<file path="src/rtl/riscv_pkg.sv">
// rtl/riscv_pkg.sv - shared RV32I encodings for the execute stage
package riscv_pkg;

    localparam int XLEN = 32;

    localparam logic [2:0] ALU_ADD = 3'b000;
    localparam logic [2:0] ALU_SUB = 3'b001;
    localparam logic [2:0] ALU_AND = 3'b010;
    localparam logic [2:0] ALU_OR  = 3'b011;
    localparam logic [2:0] ALU_XOR = 3'b100;
    localparam logic [2:0] ALU_SLT = 3'b101;
    localparam logic [2:0] ALU_SLL = 3'b110;
    localparam logic [2:0] ALU_SRL = 3'b111;

    localparam logic [1:0] FWD_RF = 2'b00;
    localparam logic [1:0] FWD_W  = 2'b01;
    localparam logic [1:0] FWD_M  = 2'b10;

    localparam logic [2:0] BEQ  = 3'b000;
    localparam logic [2:0] BNE  = 3'b001;
    localparam logic [2:0] BLT  = 3'b100;
    localparam logic [2:0] BGE  = 3'b101;
    localparam logic [2:0] BLTU = 3'b110;
    localparam logic [2:0] BGEU = 3'b111;

endpackage

</file>
<file path="src/rtl/alu.sv">
// rtl/alu.sv - 32-bit wrap-around ALU; Zero always reflects SrcA-SrcB
module alu
    import riscv_pkg::*;
(
    input  logic [XLEN-1:0] SrcA,
    input  logic [XLEN-1:0] SrcB,
    input  logic [2:0]      ALUControl,
    output logic [XLEN-1:0] ALUResult,
    output logic            Zero
);

    logic [XLEN-1:0] diff;

    assign diff = SrcA - SrcB;
    // Branches rely on Zero regardless of the selected operation.
    assign Zero = (diff == '0);

    always_comb begin
        ALUResult = '0;
        case (ALUControl)
            ALU_ADD: ALUResult = SrcA + SrcB;
            ALU_SUB: ALUResult = diff;
            ALU_AND: ALUResult = SrcA & SrcB;
            ALU_OR:  ALUResult = SrcA | SrcB;
            ALU_XOR: ALUResult = SrcA ^ SrcB;
            ALU_SLT: ALUResult = {{(XLEN-1){1'b0}}, ($signed(SrcA) < $signed(SrcB))};
            ALU_SLL: ALUResult = SrcA << SrcB[4:0];
            ALU_SRL: ALUResult = SrcA >> SrcB[4:0];
            default: ALUResult = '0;
        endcase
    end

endmodule

</file>
<file path="src/rtl/execute_cycle.sv">
// rtl/execute_cycle.sv - RV32I EX stage: forwarding, ALU, branch/jump resolution, EX/MEM register
module execute_cycle
    import riscv_pkg::*;
(
    input  logic            clk,
    input  logic            rst,
    input  logic [XLEN-1:0] RD1_E,
    input  logic [XLEN-1:0] RD2_E,
    input  logic [XLEN-1:0] ImmExtE,
    input  logic [XLEN-1:0] PCE,
    input  logic [XLEN-1:0] PCPlus4E,
    input  logic [XLEN-1:0] InstrE,
    input  logic [4:0]      RdE,
    input  logic            RegWriteE,
    input  logic            MemWriteE,
    input  logic            JumpE,
    input  logic            jalrE,
    input  logic            BranchE,
    input  logic            ALUSrcE,
    input  logic [2:0]      ALUControlE,
    input  logic [1:0]      ResultSrcE,
    input  logic [1:0]      ForwardAE,
    input  logic [1:0]      ForwardBE,
    input  logic [XLEN-1:0] ResultW,
    output logic            PCSrcE,
    output logic [XLEN-1:0] PCTargetE,
    output logic [XLEN-1:0] ALUResultM,
    output logic [XLEN-1:0] WriteDataM,
    output logic [XLEN-1:0] PCPlus4M,
    output logic [4:0]      RdM,
    output logic            RegWriteM,
    output logic            MemWriteM,
    output logic [1:0]      ResultSrcM
);

    logic [XLEN-1:0] SrcAE, SrcBE, WriteDataE, ALUResultE;
    logic            ZeroE, taken;
    logic [2:0]      funct3;
    logic            unused_instr;

    assign funct3       = InstrE[14:12];
    assign unused_instr = &{1'b0, InstrE[31:15], InstrE[11:0]};

    // Select 11 falls through to the register-file value.
    function automatic logic [XLEN-1:0] fwd(input logic [1:0] sel, input logic [XLEN-1:0] rf,
                                            input logic [XLEN-1:0] w, input logic [XLEN-1:0] m);
        case (sel)
            FWD_W:   return w;
            FWD_M:   return m;
            default: return rf;
        endcase
    endfunction

    assign SrcAE      = fwd(ForwardAE, RD1_E, ResultW, ALUResultM);
    assign WriteDataE = fwd(ForwardBE, RD2_E, ResultW, ALUResultM);
    assign SrcBE      = ALUSrcE ? ImmExtE : WriteDataE;

    alu u_alu (
        .SrcA       (SrcAE),
        .SrcB       (SrcBE),
        .ALUControl (ALUControlE),
        .ALUResult  (ALUResultE),
        .Zero       (ZeroE)
    );

    always_comb begin
        taken = 1'b0;
        case (funct3)
            BEQ:     taken = ZeroE;
            BNE:     taken = !ZeroE;
            BLT:     taken = $signed(SrcAE) <  $signed(SrcBE);
            BGE:     taken = $signed(SrcAE) >= $signed(SrcBE);
            BLTU:    taken = SrcAE <  SrcBE;
            BGEU:    taken = SrcAE >= SrcBE;
            default: taken = 1'b0;
        endcase
    end

    assign PCSrcE    = JumpE | (BranchE & taken);
    assign PCTargetE = jalrE ? ((SrcAE + ImmExtE) & ~32'h1) : (PCE + ImmExtE);

    always_ff @(posedge clk or posedge rst) begin
        if (rst) begin
            ALUResultM <= '0;
            WriteDataM <= '0;
            PCPlus4M   <= '0;
            RdM        <= '0;
            RegWriteM  <= 1'b0;
            MemWriteM  <= 1'b0;
            ResultSrcM <= '0;
        end else begin
            ALUResultM <= ALUResultE;
            WriteDataM <= WriteDataE;
            PCPlus4M   <= PCPlus4E;
            RdM        <= RdE;
            RegWriteM  <= RegWriteE;
            MemWriteM  <= MemWriteE;
            ResultSrcM <= ResultSrcE;
        end
    end

endmodule
</file>
<file path="config.mk">
export PLATFORM = ihp-sg13g2
export DESIGN_NAME = execute_cycle
export DESIGN_NICKNAME = d
export VERILOG_FILES = /design/src/rtl/riscv_pkg.sv /design/src/rtl/alu.sv /design/src/rtl/execute_cycle.sv
export SDC_FILE = /design/constraint.sdc
export NUM_CORES = 1
export LEC_CHECK = 0
export ABC_AREA = 1
export BUFFER_PORTS_ARGS = -buffer_cell sg13g2_buf_2
export CORE_MARGIN = 35
export CORE_UTILIZATION = 50
export CTS_CLUSTER_SIZE = 6
export DETAILED_ROUTE_END_ITERATION = 8
export GPL_ROUTABILITY_DRIVEN = 0
export MAX_ROUTING_LAYER = Metal4
export PLACE_DENSITY_LB_ADDON = 0.15
export SKIP_LAST_GASP = 1
export SYNTH_ARGS = -nofsm -noshare
export SYNTH_HDL_FRONTEND = slang
export SYNTH_SLANG_ARGS = --single-unit
</file>
<file path="constraint.sdc">
create_clock -name clk -period 5.9 [get_ports clk]
set_input_delay 0 -clock clk [delete_from_list [all_inputs] [get_ports clk]]
set_output_delay 0 -clock clk [all_outputs]
set_load 0.03 [all_outputs]
</file>
== Word-level counts from Yosys, hierarchy flattened ==
Cells that the tools add are included.

* Output and inout port bits: 138
* Register bits: 105
* Logic and storage cells: 48

* Reduce and logical (&&, ||, !) cells: 4
* Add/sub/neg operators: 4
* Order comparisons: 4
* Shift-type cells: 2
* Muxes and demuxes: 6
* Equal/unequal tests: 16
* Bitwise operators: 5

{| class="wikitable"
|+ Operator list
! cell !! count
|-
| $pmux 32 s8 || 1
|-
| $pmux 32 s2 || 2
|-
| $add 32x32->32 || 3
|-
| $ge 32x32->1 || 2
|-
| $lt 32x32->1 || 2
|-
| $mux 32 || 2
|-
| $and 32x32->32 || 1
|-
| $logic_not 32->1 || 1
|-
| $or 32x32->32 || 1
|-
| $shl 32x5->32 || 1
|-
| $shr 32x5->32 || 1
|-
| $sub 32x32->32 || 1
|-
| $xor 32x32->32 || 1
|-
| $eq 3x3->1 const B || 8
|-
| $eq 3x1->1 const B || 2
|-
| $eq 3x2->1 const B || 2
|-
| $logic_not 3->1 || 2
|-
| $pmux 1 s6 || 1
|-
| $eq 2x1->1 const B || 2
|-
| $eq 2x2->1 const B || 2
|-
| $and 1x1->1 || 1
|-
| $logic_not 1->1 || 1
|-
| $or 1x1->1 || 1
|}

== Depth between registers and ports, before layout ==
Gate-level depths: netlist of run 1.

* Word-level depth: 9
* Mapped depth: 49
* Mapped depth without buffers: 47

== By module ==
Synthesis of run 1 repeated with hierarchy kept, for this count alone.

* Cell total of the unflattened synthesis: 2673
* Area total of the unflattened synthesis: 26938.5 µm²

{| class="wikitable"
|+ Modules (own cells, without submodules)
! module !! cells an instance !! instances !! area each (µm²)
|-
| execute_cycle || 1255 || 1 || 14667.0
|-
| alu || 1418 || 1 || 12271.6
|}

== Least setup slack after synthesis of run 1 ==
Ideal clock, no wire load.

* Path kind: register -> register
* Start: reg ALUResultM[1]
* End: reg ALUResultM[31]
* Path slack: 2.979 ns
* Library setup time: 0.117 ns
* Cell stages (with the launch flop): 45
* Data arrival time: 2.804 ns
* Required time: 5.783 ns
* Cells stage by stage: dfrbpq_1 inv_1 nor2_1 nor2_1 nand3_1 buf_4 a21oi_2 inv_1 nand2_2 nand2_2 nand2_2 nand2_1 nand2_2 nand3_1 nand2_2 nand3_1 nand2_1 nand2_2 (+9 left out) nand2_2 nand2_2 nand2_2 nand2_2 nand2_1 nand2_2 nand2_2 nand2_2 nand3_1 nand2_2 nand3_1 nand2_2 nand3_1 nand2_2 nand2_1 nand2_1 nand3_1 nand2_1

* Word-level cells in the longest chain between the ends: 4
* Elaborated cells between the ends (all ways): 8
* Those cells by class: 2 x add/sub; 2 x shift; 4 x mux

{| class="wikitable"
|+ Ends and longest elaborated chain
! item !! RTL line !! source
|-
| start, declared || execute_cycle.sv:27 || <nowiki>output logic [XLEN-1:0] ALUResultM,</nowiki>
|-
| start signal, assigned || execute_cycle.sv:92 || <nowiki>ALUResultM <= ALUResultE;</nowiki>
|-
| $pmux 32 s2 || execute_cycle.sv:47 || <nowiki>case (sel)</nowiki>
|-
| $mux 32 || execute_cycle.sv:56 || <nowiki>assign SrcBE = ALUSrcE ? ImmExtE : WriteDataE;</nowiki>
|-
| $sub 32x32->32, or another cell as far along || alu.sv:14 || <nowiki>assign diff = SrcA - SrcB;</nowiki>
|-
| $pmux 32 s8 (*) || alu.sv:20 || <nowiki>case (ALUControl)</nowiki>
|-
| via ALUResultE[31] || execute_cycle.sv:36 || <nowiki>logic [XLEN-1:0] SrcAE, SrcBE, WriteDataE, ALUResultE;</nowiki>
|}

The timed path passes the listed nets; every way through them passes the cells marked *.

== Final worst setup path of run 1 ==
* Start: reg ALUResultM[1]
* End: out PCTargetE[31]

* Word-level cells in the longest chain between the ends: 3

{| class="wikitable"
|+ Ends and longest elaborated chain
! item !! RTL line !! source
|-
| $pmux 32 s2 || execute_cycle.sv:47 ||
|-
| $add 32x32->32 || execute_cycle.sv:80 || <nowiki>assign PCTargetE = jalrE ? ((SrcAE + ImmExtE) & ~32'h1) : (PCE + ImmExtE);</nowiki>
|-
| $mux 32 || execute_cycle.sv:80 ||
|-
| end, declared || execute_cycle.sv:26 || <nowiki>output logic [XLEN-1:0] PCTargetE,</nowiki>
|}

Every way passes these cells.

==> results of run 1 <==
layer usage:
metal	GRT usage, %	vias to the layer above	wire length [um]	part of all wire [%]
Metal1	-	8919	-	-
Metal2	29.1	8471	39500	46
Metal3	21.4	920	40300	47
Metal4	0.531	0	5950	6.9
Metal5	-	-	0	0
Yosys cell counts, types with 5 or more instances:
| master | count | area [um2] |
|---|---|---|
| nand2_1 | 502 | 3640 |
| inv_1 | 271 | 1480 |
| nor2_1 | 267 | 1940 |
| o21ai_1 | 235 | 2130 |
| nand3_1 | 192 | 1740 |
| a21oi_1 | 168 | 1520 |
| buf_1 | 112 | 813 |
| dfrbpq_1 | 105 | 5140 |
| nand2_2 | 88 | 958 |
| nor2b_1 | 80 | 726 |
| a22oi_1 | 73 | 792 |
| nand2b_1 | 73 | 662 |
| nand3b_1 | 26 | 330 |
| nor3_1 | 25 | 227 |
| xnor2_1 | 24 | 348 |
| and2_1 | 21 | 191 |
| a221oi_1 | 20 | 290 |
| nand4_1 | 20 | 218 |
| nor4_1 | 18 | 196 |
| buf_2 | 16 | 145 |
| mux2_1 | 14 | 254 |
| inv_2 | 13 | 94.3 |
| a21o_1 | 11 | 140 |
| buf_8 | 9 | 212 |
| nor2_2 | 9 | 98.0 |
| buf_4 | 8 | 116 |
| xor2_1 | 6 | 87.1 |
| nand2b_2 | 5 | 72.6 |
cell families (layout without fill, tap and decap cells):
logic type	Yosys count	count (layout)
buffers and inverters	432	917
xor gates and xnor gates	30	30
and+or+nand+nor	1333	1333
AOI/OAI and AO/OA	509	509
DFF	105	105
muxes	14	14
what timing repair did:
action                                  4_1_cts  5_1_grt
setup buffers                                 0        0
endpoints found under the hold margin        73        0
hold buffers                                105        0
endpoints found under the setup margin        0        0
worst min-delay path by stage:
stage,startpoint,end,slack (ns),cells past startpoint
finish,ALUControlE[2],ALUResultM[0],0.03,3
global route,ALUControlE[2],ALUResultM[0],0.02,3
CTS,ALUControlE[2],ALUResultM[0],0.002,3
detailed placement,PCPlus4E[0],PCPlus4M[0],0.09,1
global placement,PCPlus4E[0],PCPlus4M[0],0.09,1
floorplan,MemWriteE,MemWriteM,0.03,0
registers in the layout, indices dropped and copies added (netlist names):
| register | count |
|---|---|
| RegWriteM | 1 |
| ALUResultM | 32 |
| RdM | 5 |
| PCPlus4M | 32 |
| WriteDataM | 32 |
| MemWriteM | 1 |
| ResultSrcM | 2 |
power groups by stage:
stage                     Clock, mW  Combinational, mW  Sequential, mW
after CTS                     0.656               1.40            1.09
final                         0.648               1.42            1.09
after global routing          0.683               1.54            1.10
after global placement            0               1.31            1.10
after detailed placement          0               1.33            1.10
after floorplan                   0              0.833            1.18
worst min-delay path, cell delays in order:
cell,delay [ns]
buf_2,0.09
nand4_1,0.06
nand4_1,0.12
final cells by class:
type / instances / area [um2] / area share (%)
clock buffer: 17 / 749 / 2.48
timing repair buffer: 606 / 5990 / 19.8
clock inverter: 7 / 38.1 / 0.126
multi-input combinational: 1886 / 16700 / 55.2
sequential: 105 / 5140 / 17.0
inverter: 287 / 1620 / 5.35
==> out/qor.csv, run 1 <==
metric;value;unit
min_period;3.82;ns
worst-path-stages;40;
end_kind;output pin;
setup_viol;0;
syn-instance-count;2423;
die_area;0.0855;mm2
drtPass1Iterations;5;
ys_seq_elements;105;
tns;0;ns
hpwl;72200;um
cp_max_fo;5;
cts_max_level;4;
critPathSlowestCell;dfrbpq_1;
drt_iter0_drc;1298;
drv_fanout;1;
grt_antenna_before_repair;0;
finalWirelength;85700;um
clk_pin_slew;0.03;ns
postRouteAntennaNets;0;
final_cell_mix;nand2_1 (502), buf_2 (354), inv_1 (278);
synth_fp_nets;2669;
syn_area;0.0247;mm2
design.core.area;0.0487;mm2
grt.overflow.total;0;
final_cells;2908;
synth-compound-area-share;19.8;%
arrival;3.82;ns
numCtsBuffers;17;
ctsResizeCount;0;
rsz0062_at_grt;no;
irDropWorstVdd;0.00508;V
p_seq_share;34.5;%
grt_max_degree;17;
drive_gt1_share;16.9;%
synth.avg_cell_area;10.2;um2
hp-class;input port to flop;
synthXorXnorAreaFrac;1.76;%
crit_path_end;PCTargetE[31];
synth_comb_area_leader;simple AND/OR/NAND/NOR gates;
place_ws;2.28;ns
reg2reg_depth;43;
critPathTopFamily;simple AND/OR/NAND/NOR gates;
cp-start-kind;flop;
num_rows;58;
cts.path.max_buffers;2;
outcome;finished, violations left;
critical_path_class;flop to output pin;
fillers;2829;
synth_mux_area_share;1.03;%
initial_core_util;50.8;%
ys_types;35;
nets;3149;
cts_tree;done;
p_sw;1.20;mW
finalCritPeriodShare;64.7;%
vias;18300;
dp.cells;2779;
worstMarginPinSlew;0.812;ns
fin_area;0.0302;mm2
wl_per_cell;29.5;um
crit_top_cell;nand2_1;
syn2layout_area_growth;22.2;%
synth_ff_type;dfrbpq_1;
synthSimpleGateAreaFrac;44.8;%
drc_errors;0;
die_w;292;um
internal_power;1.97;mW
swShare;37.8;%
crit_start;ALUResultM[1];
synth_warnings;1;
grt_usage;17.3;%
maxSlewViolCount;0;
via_per_inst;6.30;
hold_ws;0.0326;ns
crit_required;5.90;ns
grt_pass1_vias;17400;
reg2reg_setup_slack;2.42;ns
r2r_end;ALUResultM[31];
ios;384;
rr_startpoint;ALUResultM[1];
maxCapViolCount;0;
violations;fanout limit;
fin_skew;0.0197;ns
diodes;0;
power_frac_comb;45.0;%
dpl_cell_area;0.0277;mm2
worstSkewPairLatency;0.32;ns
fin_util;62.0;%
p_leak;1320;nW
layout_setup_ws;2.08;ns
worst-path-buf-inv;3;
p_clk_share;20.5;%
power.density;105;mW/mm2
grt_pass1_wl;125000;um
portBuffers;354;
tapCellCount;0;
relSlewSlack;67.6;%
cts_sinks;105;
power;3.17;mW
final-hold-violation-count;0;
seq_area_frac_synth;20.8;%
cts_root_buffer;buf_8;
dieHeight;292;um
fmax;0.262;GHz
final_common_cell;nand2_1;
critical-path-max-stage-delay;0.18;ns
(Power assumes the default switching activity.)
==> inputs of run 2 (changes only) <==
--- a/config.mk
+++ b/config.mk
@@ -5,7 +5,7 @@
 export SDC_FILE = /design/constraint.sdc
 export NUM_CORES = 1
 export LEC_CHECK = 0
-export ABC_AREA = 1
+export ABC_AREA = 0
 export BUFFER_PORTS_ARGS = -buffer_cell sg13g2_buf_2
 export CORE_MARGIN = 35
 export CORE_UTILIZATION = 50
==> constraint.sdc (replaced) <==
create_clock -name clk -period 3.24 [get_ports clk]
set_input_delay 0 -clock clk [delete_from_list [all_inputs] [get_ports clk]]
set_output_delay 0 -clock clk [all_outputs]
set_load 0.03 [all_outputs]
==> run 2 against run 1 <==
  * Largest cell class unchanged
  * Count of clock-buffer cells in the layout unchanged
  * Critical endpoint is now PCSrcE
  * Critical path depth decreased by 17
  * Worst setup slack got worse by 2.2 ns
  * The run ends with hold timing, fanout limit, setup timing unresolved
==> out/qor.csv, run 2 <==
metric;value;unit;change
synth-compound-area-share;27.2;%;+7.4 points
tns;-0.211;ns;-0.211 ns
drtPass1Iterations;5;;unchanged
rsz0062_at_grt;yes;;
synth.avg_cell_area;11.4;um2;+12%
crit_required;3.24;ns;-2.66 ns
reg2reg_depth;29;;-33%
drt_iter0_drc;1554;;+20%
cp-start-kind;flop;;
clk_pin_slew;0.03;ns;about the same
wl_metal4;6760;um;+14%
grt_max_degree;17;;unchanged
seqCellArea;0.00515;mm2;about the same
synth_warnings;1;;unchanged
wl_per_cell;33.3;um;+13%
p_leak;1480;nW;+12%
synth_comb_area_leader;simple AND/OR/NAND/NOR gates;;
cts_max_level;4;;unchanged
layout_setup_ws;-0.112;ns;-2.19 ns
die_area;0.0929;mm2;+8.7%
synth_mux_area_share;7.25;%;+6.2 points
dp.cells;2795;;+0.58%
yosysTopAreaCellShare;18.7;%;-2.1 points
die_w;305;um;+4.2%
fmax;0.298;GHz;
cts_root_buffer;buf_8;;
numCtsBuffers;17;;unchanged
hpwl;80700;um;+12%
diodes;0;;unchanged
ios;384;;unchanged
drc_errors;0;;unchanged
critical_path_class;flop to output pin;;
irDropWorstVdd;0.00808;V;+59%
synth_fp_nets;2667;;-0.075%
violations;hold timing, fanout limit, setup timing;;
synth_area_leaders;dfrbpq_1 (19%), o21ai_1 (9.7%), nand2_1 (8.4%);;
arrival;3.35;ns;-0.47 ns
tapCellCount;0;;unchanged
worstMarginPinSlew;0.656;ns;-0.156 ns
hold_ws;-0.00164;ns;-0.0342 ns
fillers;3100;;+9.6%
cts_tree;done;;
grt_antenna_before_repair;0;;unchanged
outcome;finished, violations left;;
synthSimpleGateAreaFrac;29.6;%;-15 points
maxSlewViolCount;0;;unchanged
yosysTopAreaCell;dfrbpq_1;;
syn2layout_area_growth;21.7;%;
place_ws;-0.0577;ns;-2.34 ns
synthXorXnorAreaFrac;7.00;%;+5.2 points
hp-class;input port to flop;;
multi_input_area;0.0198;mm2;+19%
min_period;3.35;ns;
setup_viol;4;;+4
synth_ff_type;dfrbpq_1;;
synth.most_common_cell;nand2_1;;
min_to;WriteDataM[31];;
relSlewSlack;73.8;%;+6.2 points
design.core.area;0.0541;mm2;+11%
rr_startpoint;ALUResultM[1];;
cp_max_fo;4;;-1
hold_path_startpoint;RD2_E[31];;
dr_wl_metal3;47800;um;+19%
power.density;201;mW/mm2;+92%
cts.path.max_buffers;2;;unchanged
seq_area_frac_synth;18.7;%;-2.1 points
metal2_length;44300;um;+12%
cts_sinks;105;;unchanged
finalCritPeriodShare;103;%;
syn_area;0.0276;mm2;+11%
drv_fanout;1;;unchanged
final_cell_mix;buf_2 (376), buf_1 (342), nand2_1 (314);;
final-hold-violation-count;1;;+1
syn-instance-count;2421;;-0.083%
reg_top3;ALUResultM: 32 flops, PCPlus4M: 32 flops, WriteDataM: 32 flops;;
reg2reg_setup_slack;-0.02;ns;-2.44 ns
drive_gt1_share;15.8;%;-1.1 points
final_cells;2971;;+2.2%
worstSkewPairLatency;0.30;ns;-0.02 ns
initial_core_util;50.9;%;+0.17 points
postRouteAntennaNets;0;;unchanged
maxCapViolCount;0;;unchanged
r2r_end;ALUResultM[5];;
synthTopCellsByCount;nand2_1 (318), o21ai_1 (294), a21oi_1 (249);;
via_per_inst;6.69;;+6.2%
num_rows;61;;+5.2%
grt_pass1_wl;143000;um;+15%
grt_pass1_vias;19000;;+9.1%
grt.overflow.total;0;;unchanged
finalWirelength;98900;um;+15%
vias;19900;;+8.5%
nets;3212;;+2.0%
ys_seq_elements;105;;unchanged
crit_start;ALUResultM[1];;
ys_types;39;;+11%
grt_usage;18.2;%;+0.87 points
fin_skew;0.00907;ns;-0.0107 ns
end_kind;output pin;;
final_common_cell;buf_2;;
whs_path_depth;4;;+1
portBuffers;354;;unchanged
dieHeight;305;um;+4.2%
run 2: stage by stage:
step                util [%]  area (um2)  total power [mW]
floorplan                  -       27600              4.23
global placement        56.7       30700              5.16
detailed placement      56.7       30700              5.21
CTS                     61.5       33300              6.59
global route            62.0       33600              7.05
finish                  62.0       33600              6.73
run 2: worst max path at each step:
stage / to / slack [ns] / cells after the start
2_1_floorplan: PCTargetE[30] / 0.37 / 19
3_3_place_gp: PCTargetE[30] / 0.06 / 22
3_5_place_dp: PCTargetE[30] / -0.06 / 21
4_1_cts: PCTargetE[27] / -0.03 / 23
5_1_grt: PCSrcE / -0.30 / 23
6_report: PCSrcE / -0.11 / 23
run 2: cell families (layout without fill, tap and decap cells):
kind of cell,after synthesis,after routing
multiplexers,108,108
AND/OR/NAND/NOR,981,981
flip-flops,105,105
XOR/XNOR,133,133
AO/OA/AOI/OAI,744,744
buffers and inverters,350,900
run 2: worst max-delay path, stage by stage, from the launching register on:
cell and delay, ns:
dfrbpq_2 0.20, mux2_1 0.12, mux2_1 0.15, a21o_1 0.17, nor2_2 0.12, or3_1 0.14
nand3_1 0.14, a221oi_1 0.26, buf_1 0.13, o21ai_1 0.07, a21o_1 0.18, a21o_1 0.15
o21ai_1 0.15, buf_8 0.12, a21oi_2 0.08, o21ai_1 0.10, buf_2 0.10, o21ai_1 0.08
buf_2 0.09, o21ai_1 0.09, a22oi_1 0.10, mux2_1 0.16, nand2_2 0.06, buf_8 0.09
run 2: layer usage:
layer	vias up	GRT usage [%]	share of wire, %
Metal1	9486	-	-
Metal5	-	-	0
Metal3	1043	23.1	48
Metal4	0	0.526	6.8
Metal2	9336	29.8	45
run 2: power breakdown:
| part | switching [mW] | internal (mW) |
|---|---|---|
| registers | 0.0757 | 1.94 |
| logic | 2.16 | 1.33 |
| clock network | 0.470 | 0.747 |
run 2: layout make-up:
class | instances | area share (%)
Multi-Input combinational cell | 1966 | 59.0
Timing Repair Buffer | 809 | 22.2
Sequential cell | 105 | 15.3
Clock buffer | 17 | 2.23
Inverter | 67 | 1.09
Clock inverter | 7 | 0.114
run 2: repair_timing:
action | CTS | global route
hold buffers | 75 | 2
gates resized for setup | 13 | 41
hold endpoints to repair | 60 | 2
pin swaps | 26 | 53
setup buffers | 74 | 26
setup endpoints to repair | 7 | 25
